## src/rtl/dispatch_queue.sv

```systemverilog
// In-order issue buffer between rename/decode and the RS/SLB. Waiting entries
// snoop the CDB channels every cycle so operands arrive while they queue.
module dispatch_queue #(
  parameter int DEPTH  = 4,
  parameter int CDB_N  = 2,
  parameter int ROB_W  = 4,
  parameter int OPT_W  = 6,
  parameter int WORD_W = 32
) (
  input  logic                    clk,
  input  logic                    rst,
  input  logic                    rdy,
  input  logic                    rb,
  input  logic                    in_valid,
  output logic                    in_ready,
  input  logic                    in_is_ls,
  input  logic                    in_is_ld,
  input  logic [OPT_W-1:0]        in_opt,
  input  logic [ROB_W-1:0]        in_src1,
  input  logic [ROB_W-1:0]        in_src2,
  input  logic [WORD_W-1:0]       in_val1,
  input  logic [WORD_W-1:0]       in_val2,
  input  logic [WORD_W-1:0]       in_imm,
  input  logic [ROB_W-1:0]        in_rob_idx,
  input  logic [CDB_N-1:0]        cdb_valid,
  input  logic [CDB_N*ROB_W-1:0]  cdb_src,
  input  logic [CDB_N*WORD_W-1:0] cdb_val,
  input  logic                    rs_full,
  input  logic                    slb_full,
  output logic                    rs_ena,
  output logic                    slb_ena,
  output logic [OPT_W-1:0]        out_opt,
  output logic [ROB_W-1:0]        out_src1,
  output logic [ROB_W-1:0]        out_src2,
  output logic [WORD_W-1:0]       out_val1,
  output logic [WORD_W-1:0]       out_val2,
  output logic [WORD_W-1:0]       out_imm,
  output logic [ROB_W-1:0]        out_rob_idx,
  output logic                    out_is_ld,
  output logic [$clog2(DEPTH):0]  count
);
  localparam int PTR_W = $clog2(DEPTH);
  localparam int CNT_W = PTR_W + 1;

  typedef struct packed {
    logic              is_ls;
    logic              is_ld;
    logic [OPT_W-1:0]  opt;
    logic [ROB_W-1:0]  src1;
    logic [ROB_W-1:0]  src2;
    logic [WORD_W-1:0] val1;
    logic [WORD_W-1:0] val2;
    logic [WORD_W-1:0] imm;
    logic [ROB_W-1:0]  rob_idx;
  } ent_t;

  ent_t             ent_q [DEPTH];
  ent_t             ent_d [DEPTH];
  ent_t             ent_snp [DEPTH];
  ent_t             in_ent, in_snp, head_ent;
  ent_t             out_q, out_d;
  logic [PTR_W-1:0] head_q, head_d, tail_q, tail_d;
  logic [CNT_W-1:0] count_q, count_d;
  logic             rs_ena_q, rs_ena_d, slb_ena_q, slb_ena_d;
  logic             iss, enq;

  // Lowest-numbered matching channel wins; src 0 means "already ready".
  function automatic logic [ROB_W+WORD_W-1:0] snoop(
    input logic [ROB_W-1:0]        src,
    input logic [WORD_W-1:0]       val,
    input logic [CDB_N-1:0]        v,
    input logic [CDB_N*ROB_W-1:0]  s,
    input logic [CDB_N*WORD_W-1:0] d
  );
    logic [ROB_W-1:0]  src_n;
    logic [WORD_W-1:0] val_n;
    logic              hit;
    src_n = src;
    val_n = val;
    hit   = 1'b0;
    for (int i = 0; i < CDB_N; i++) begin
      if (!hit && src != '0 && v[i] && s[i*ROB_W +: ROB_W] == src) begin
        hit   = 1'b1;
        src_n = '0;
        val_n = d[i*WORD_W +: WORD_W];
      end
    end
    return {src_n, val_n};
  endfunction

  function automatic ent_t snoop_ent(
    input ent_t                    e,
    input logic [CDB_N-1:0]        v,
    input logic [CDB_N*ROB_W-1:0]  s,
    input logic [CDB_N*WORD_W-1:0] d
  );
    ent_t r;
    r = e;
    {r.src1, r.val1} = snoop(e.src1, e.val1, v, s, d);
    {r.src2, r.val2} = snoop(e.src2, e.val2, v, s, d);
    return r;
  endfunction

  // in_valid/in_ready: a bundle transfers at an edge where both are high;
  // in_ready depends only on the registered count, so issue gives no credit.
  assign in_ready = (count_q != CNT_W'(DEPTH));

  always_comb begin
    in_ent         = '0;
    in_ent.is_ls   = in_is_ls;
    in_ent.is_ld   = in_is_ld;
    in_ent.opt     = in_opt;
    in_ent.src1    = in_src1;
    in_ent.src2    = in_src2;
    in_ent.val1    = in_val1;
    in_ent.val2    = in_val2;
    in_ent.imm     = in_imm;
    in_ent.rob_idx = in_rob_idx;
    in_snp = snoop_ent(in_ent, cdb_valid, cdb_src, cdb_val);
    for (int i = 0; i < DEPTH; i++) begin
      ent_snp[i] = snoop_ent(ent_q[i], cdb_valid, cdb_src, cdb_val);
    end
    head_ent = ent_snp[head_q];
    iss = (count_q != '0) && (head_ent.is_ls ? !slb_full : !rs_full);
    enq = in_valid && in_ready;
  end

  always_comb begin
    for (int i = 0; i < DEPTH; i++) ent_d[i] = ent_q[i];
    head_d    = head_q;
    tail_d    = tail_q;
    count_d   = count_q;
    out_d     = out_q;
    rs_ena_d  = 1'b0;
    slb_ena_d = 1'b0;
    if (rb) begin
      head_d  = '0;
      tail_d  = '0;
      count_d = '0;
    end else if (rdy) begin
      for (int i = 0; i < DEPTH; i++) ent_d[i] = ent_snp[i];
      if (iss) begin
        out_d     = head_ent;
        rs_ena_d  = !head_ent.is_ls;
        slb_ena_d = head_ent.is_ls;
        head_d    = head_q + PTR_W'(1);
      end
      if (enq) begin
        ent_d[tail_q] = in_snp;
        tail_d        = tail_q + PTR_W'(1);
      end
      case ({enq, iss})
        2'b10:   count_d = count_q + CNT_W'(1);
        2'b01:   count_d = count_q - CNT_W'(1);
        default: count_d = count_q;
      endcase
    end
  end

  always_ff @(posedge clk) begin
    if (rst) begin
      for (int i = 0; i < DEPTH; i++) ent_q[i] <= '0;
      head_q    <= '0;
      tail_q    <= '0;
      count_q   <= '0;
      out_q     <= '0;
      rs_ena_q  <= 1'b0;
      slb_ena_q <= 1'b0;
    end else begin
      for (int i = 0; i < DEPTH; i++) ent_q[i] <= ent_d[i];
      head_q    <= head_d;
      tail_q    <= tail_d;
      count_q   <= count_d;
      out_q     <= out_d;
      rs_ena_q  <= rs_ena_d;
      slb_ena_q <= slb_ena_d;
    end
  end

  assign rs_ena      = rs_ena_q;
  assign slb_ena     = slb_ena_q;
  assign out_opt     = out_q.opt;
  assign out_src1    = out_q.src1;
  assign out_src2    = out_q.src2;
  assign out_val1    = out_q.val1;
  assign out_val2    = out_q.val2;
  assign out_imm     = out_q.imm;
  assign out_rob_idx = out_q.rob_idx;
  assign out_is_ld   = out_q.is_ld;
  assign count       = count_q;
endmodule

```

## config.mk

```make
export PLATFORM = asap7
export DESIGN_NAME = dispatch_queue
export DESIGN_NICKNAME = d
export VERILOG_FILES = /design/src/rtl/dispatch_queue.sv
export SDC_FILE = /design/constraint.sdc
export NUM_CORES = 2
export LEC_CHECK = 0
export BUFFER_PORTS_ARGS = -buffer_cell BUFx3_ASAP7_75t_R
export CAP_MARGIN = 20
export CORE_MARGIN = 1
export CORE_UTILIZATION = 57
export CORNER = BC
export DETAILED_ROUTE_END_ITERATION = 8
export PLACE_DENSITY = 0.86
export REMOVE_ABC_BUFFERS = 1
export SLEW_MARGIN = 20
export SYNTH_ARGS = -nofsm -noshare
export SYNTH_HDL_FRONTEND = slang
export SYNTH_SLANG_ARGS = --single-unit
```

## constraint.sdc

```tcl
# times in ps, capacitances in fF
create_clock -name clk -period 360 [get_ports clk]
set_input_delay 36 -clock clk [delete_from_list [all_inputs] [get_ports clk]]
set_output_delay 36 -clock clk [all_outputs]
set_load 2 [all_outputs]
```

==> results.sh <==
export IMPL_outcome="complete, but fails checks"
export IMPL_violations="negative hold slack"
export IMPL_avgSynthCellArea_um2=0.126
export IMPL_hpwl_um=11500
export IMPL_leakagePower_nw=435
export IMPL_grt_start_max_net_pins=157
export IMPL_slowest_stage="NAND2x1"
export IMPL_cts_setup_buffers=0
export IMPL_worstPathCellList="BUFx6f -> NAND2x1 -> OA221x2 -> BUFx2 -> OAI22x1"
export IMPL_powerDensity_nw_per_um2=8690
export IMPL_synthToLayoutAreaGrowth_pct=8.76
export IMPL_cts_buffers_inserted=31
export IMPL_yosysMostFrequentCell="DFFHQNx1"
export IMPL_clockRootBuffer="BUFx8"
export IMPL_wl_m4_um=3980
export IMPL_wl_m3_um=8650
export IMPL_crit_start="head_q[0]"
export IMPL_rrSetupSlack_ps=3
export IMPL_fin_crit_sh_pct=99.1
export IMPL_tightest_slew_ps=281
export IMPL_crit_buf_inv=2
export IMPL_syn_area_um2=575
export IMPL_drt_iter0_drc=1791
export IMPL_finalPower_mw=5.44
export IMPL_whs_ps=-3.66
export IMPL_dp_slack_ps=19.5
export IMPL_grt_pass1_wl_um=26500
export IMPL_clkTransAtPathRegs_ps=24
export IMPL_final_cells=5151
export IMPL_startpoint_type="flop"
export IMPL_place_inst=4800
export IMPL_synth_warnings=1
export IMPL_grt_overflow=0
export IMPL_worstPathMaxFanout=80
export IMPL_gp_congestion=0.642
export IMPL_synthArstFlopShare_pct=0
export IMPL_grt_pass1_vias=44400
export IMPL_synth_seq_cells=588
export IMPL_ir_worst_vdd_mv=6.60
export IMPL_crit_family="simple AND/OR/NAND/NOR gates"
export IMPL_fill_cells=4805
export IMPL_drc=0
export IMPL_synth_seq_area_share_pct=29.8
export IMPL_synth_ff_type="DFFHQNx1"
export IMPL_num_vias=51500
export IMPL_ioPinCount=318
export IMPL_hold_violations=2
export IMPL_n_antenna_cell=0
export IMPL_cts_tree="built"
export IMPL_core_area_um2=1000
export IMPL_synthTopCellsByArea="DFFHQNx1 (30%), OA211x2 (11%), BUFx2 (5.8%), AO21x1 (5.0%), NOR2x1 (4.3%)"
export IMPL_required_ps=427
export IMPL_synth_distinct_cells=46
export IMPL_yosysTopAreaCell="DFFHQNx1"
export IMPL_cpPeakStageDelay_ps=104
export IMPL_dpl_cell_area_um2=590
export IMPL_finalSetupViolations=0
export IMPL_synth_common_cells="DFFHQNx1 (588), OA211x2 (521), BUFx2 (455)"
export IMPL_cts_sinks=588
export IMPL_final_core_util_pct=62.5
export IMPL_slew_violations=0
export IMPL_synth_top_area_share_pct=29.8
export IMPL_start_util_pct=57.5
export IMPL_min_delay_start="rdy"
export IMPL_htree_levels=1
export IMPL_clk_latency_ps=86
export IMPL_period_minus_slack_ps=357
export IMPL_die_area_um2=1140
export IMPL_crit_path_end_kind="flop"
export IMPL_arrival_ps=424
export IMPL_clock_path_buffers=3
export IMPL_min_path_type="input pin to flop"
export IMPL_worst_slack_ps=3.21
export IMPL_wl_per_cell_um=3.62
export IMPL_criticalPathCategory="flop to flop"
export IMPL_track_usage_pct=18.5
export IMPL_fp_dieW_um=33.8
export IMPL_dr_pass1_iters=5
export IMPL_finalSetupTns_ps=0
export IMPL_ff_latch_area_um2=171
export IMPL_multi_input_area_um2=350
export IMPL_skew_ps=10.8
export IMPL_wirelength_um=18700
export IMPL_drive_gt1_share_pct=43.3
export IMPL_worst_slew_margin_rel_pct=12.1
export IMPL_r2r_start="head_q[0]"
export IMPL_drv_cap=0
export IMPL_clock_fmax_ghz=2.80
export IMPL_finalNetCount=5033
export IMPL_postRouteAntennaNets=0
export IMPL_rsz0062_at_grt="false"
export IMPL_io_buffers=317
export IMPL_viasPerCell=10.0
export IMPL_synthCells=4549
export IMPL_stdcell_area_um2=626
export IMPL_wirelength_m2_um=4890
export IMPL_row_count=117
export IMPL_die_height_um=33.8
==> sequential cells by signal, summed over array words and instances, names as in the netlist <==
signal	count
count	3
ent_q	464
head_q	2
out_imm	32
out_is_ld	1
out_opt	6
out_rob_idx	4
out_src1	4
out_src2	4
out_val1	32
out_val2	32
rs_ena	1
slb_ena	1
tail_q	2
==> placed cells by master, fill, tap and decap left out, drive strengths merged, types with 44 or more instances in the layout <==
| cell | Yosys | routed |
|---|---|---|
| AOI211 | 117 | 117 |
| OR3 | 161 | 161 |
| AO221 | 84 | 84 |
| OA211 | 521 | 521 |
| NAND2 | 271 | 271 |
| AO21 | 328 | 328 |
| OAI22 | 154 | 154 |
| XNOR2 | 44 | 44 |
| OR2 | 151 | 151 |
| NOR2 | 280 | 280 |
| OAI21 | 109 | 109 |
| AND4 | 100 | 100 |
| BUF | 513 | 814 |
| AND3 | 88 | 88 |
| OA222 | 138 | 138 |
| INV | 372 | 377 |
| DFFHQN | 588 | 588 |
| AND2 | 147 | 147 |
| OA21 | 117 | 117 |
==> per-layer routing <==
metal  track usage, %  vias to the layer above  share of wire, %
M1                  -                    17300                 -
M2               39.5                    26500                26
M3               36.9                     6578                46
M4               8.34                     1050                21
M5               5.86                       66               5.6
M6              0.182                        7              0.34
M7              0.107                        -             0.091
==> final timing paths <==
check / end / depth (start not counted)
worst max-delay path: out_val2[6] / 5
worst max register to register: out_val2[6] / 5
worst min-delay path: tail_q[0] / 4
worst min register to register: out_val2[6] / 1
==> final cells by class <==
class | count | area share, %
Clock inverter | 8 | 0.228
Tap cell | 293 | 1.37
Timing Repair Buffer | 767 | 10.5
Sequential cell | 588 | 27.4
Inverter | 372 | 2.61
Multi-Input combinational cell | 3076 | 55.9
Clock buffer | 47 | 2.04
==> cells by family after synthesis <==
family / share of synthesized area [%]
DFF: 29.8
xor gates and xnor gates: 1.88
AOI/OAI and AO/OA: 39.2
and+or+nand+nor: 19.5
buffers and inverters: 9.61
==> worst reg2reg max path: stages (launching register included) <==
cell and delay (ps):
DFFHQNx3 54, BUFx6f 36, NAND2x1 150, OA221x2 75
BUFx2 16, OAI22x1 10
==> repair_timing <==
item,in CTS,in global routing
resized for setup,0,1
endpoints found under the hold margin,420,14
hold buffers,286,10
setup endpoints to repair,0,20
==> power by group <==
group	internal (mW)	total (mW)	switching, mW
Sequential	2.52	2.56	0.0353
Combinational	0.388	0.910	0.522
Clock	1.03	1.97	0.945
Total	3.93	5.44	1.50
Note: power is estimated with default switching activity, not from simulation.
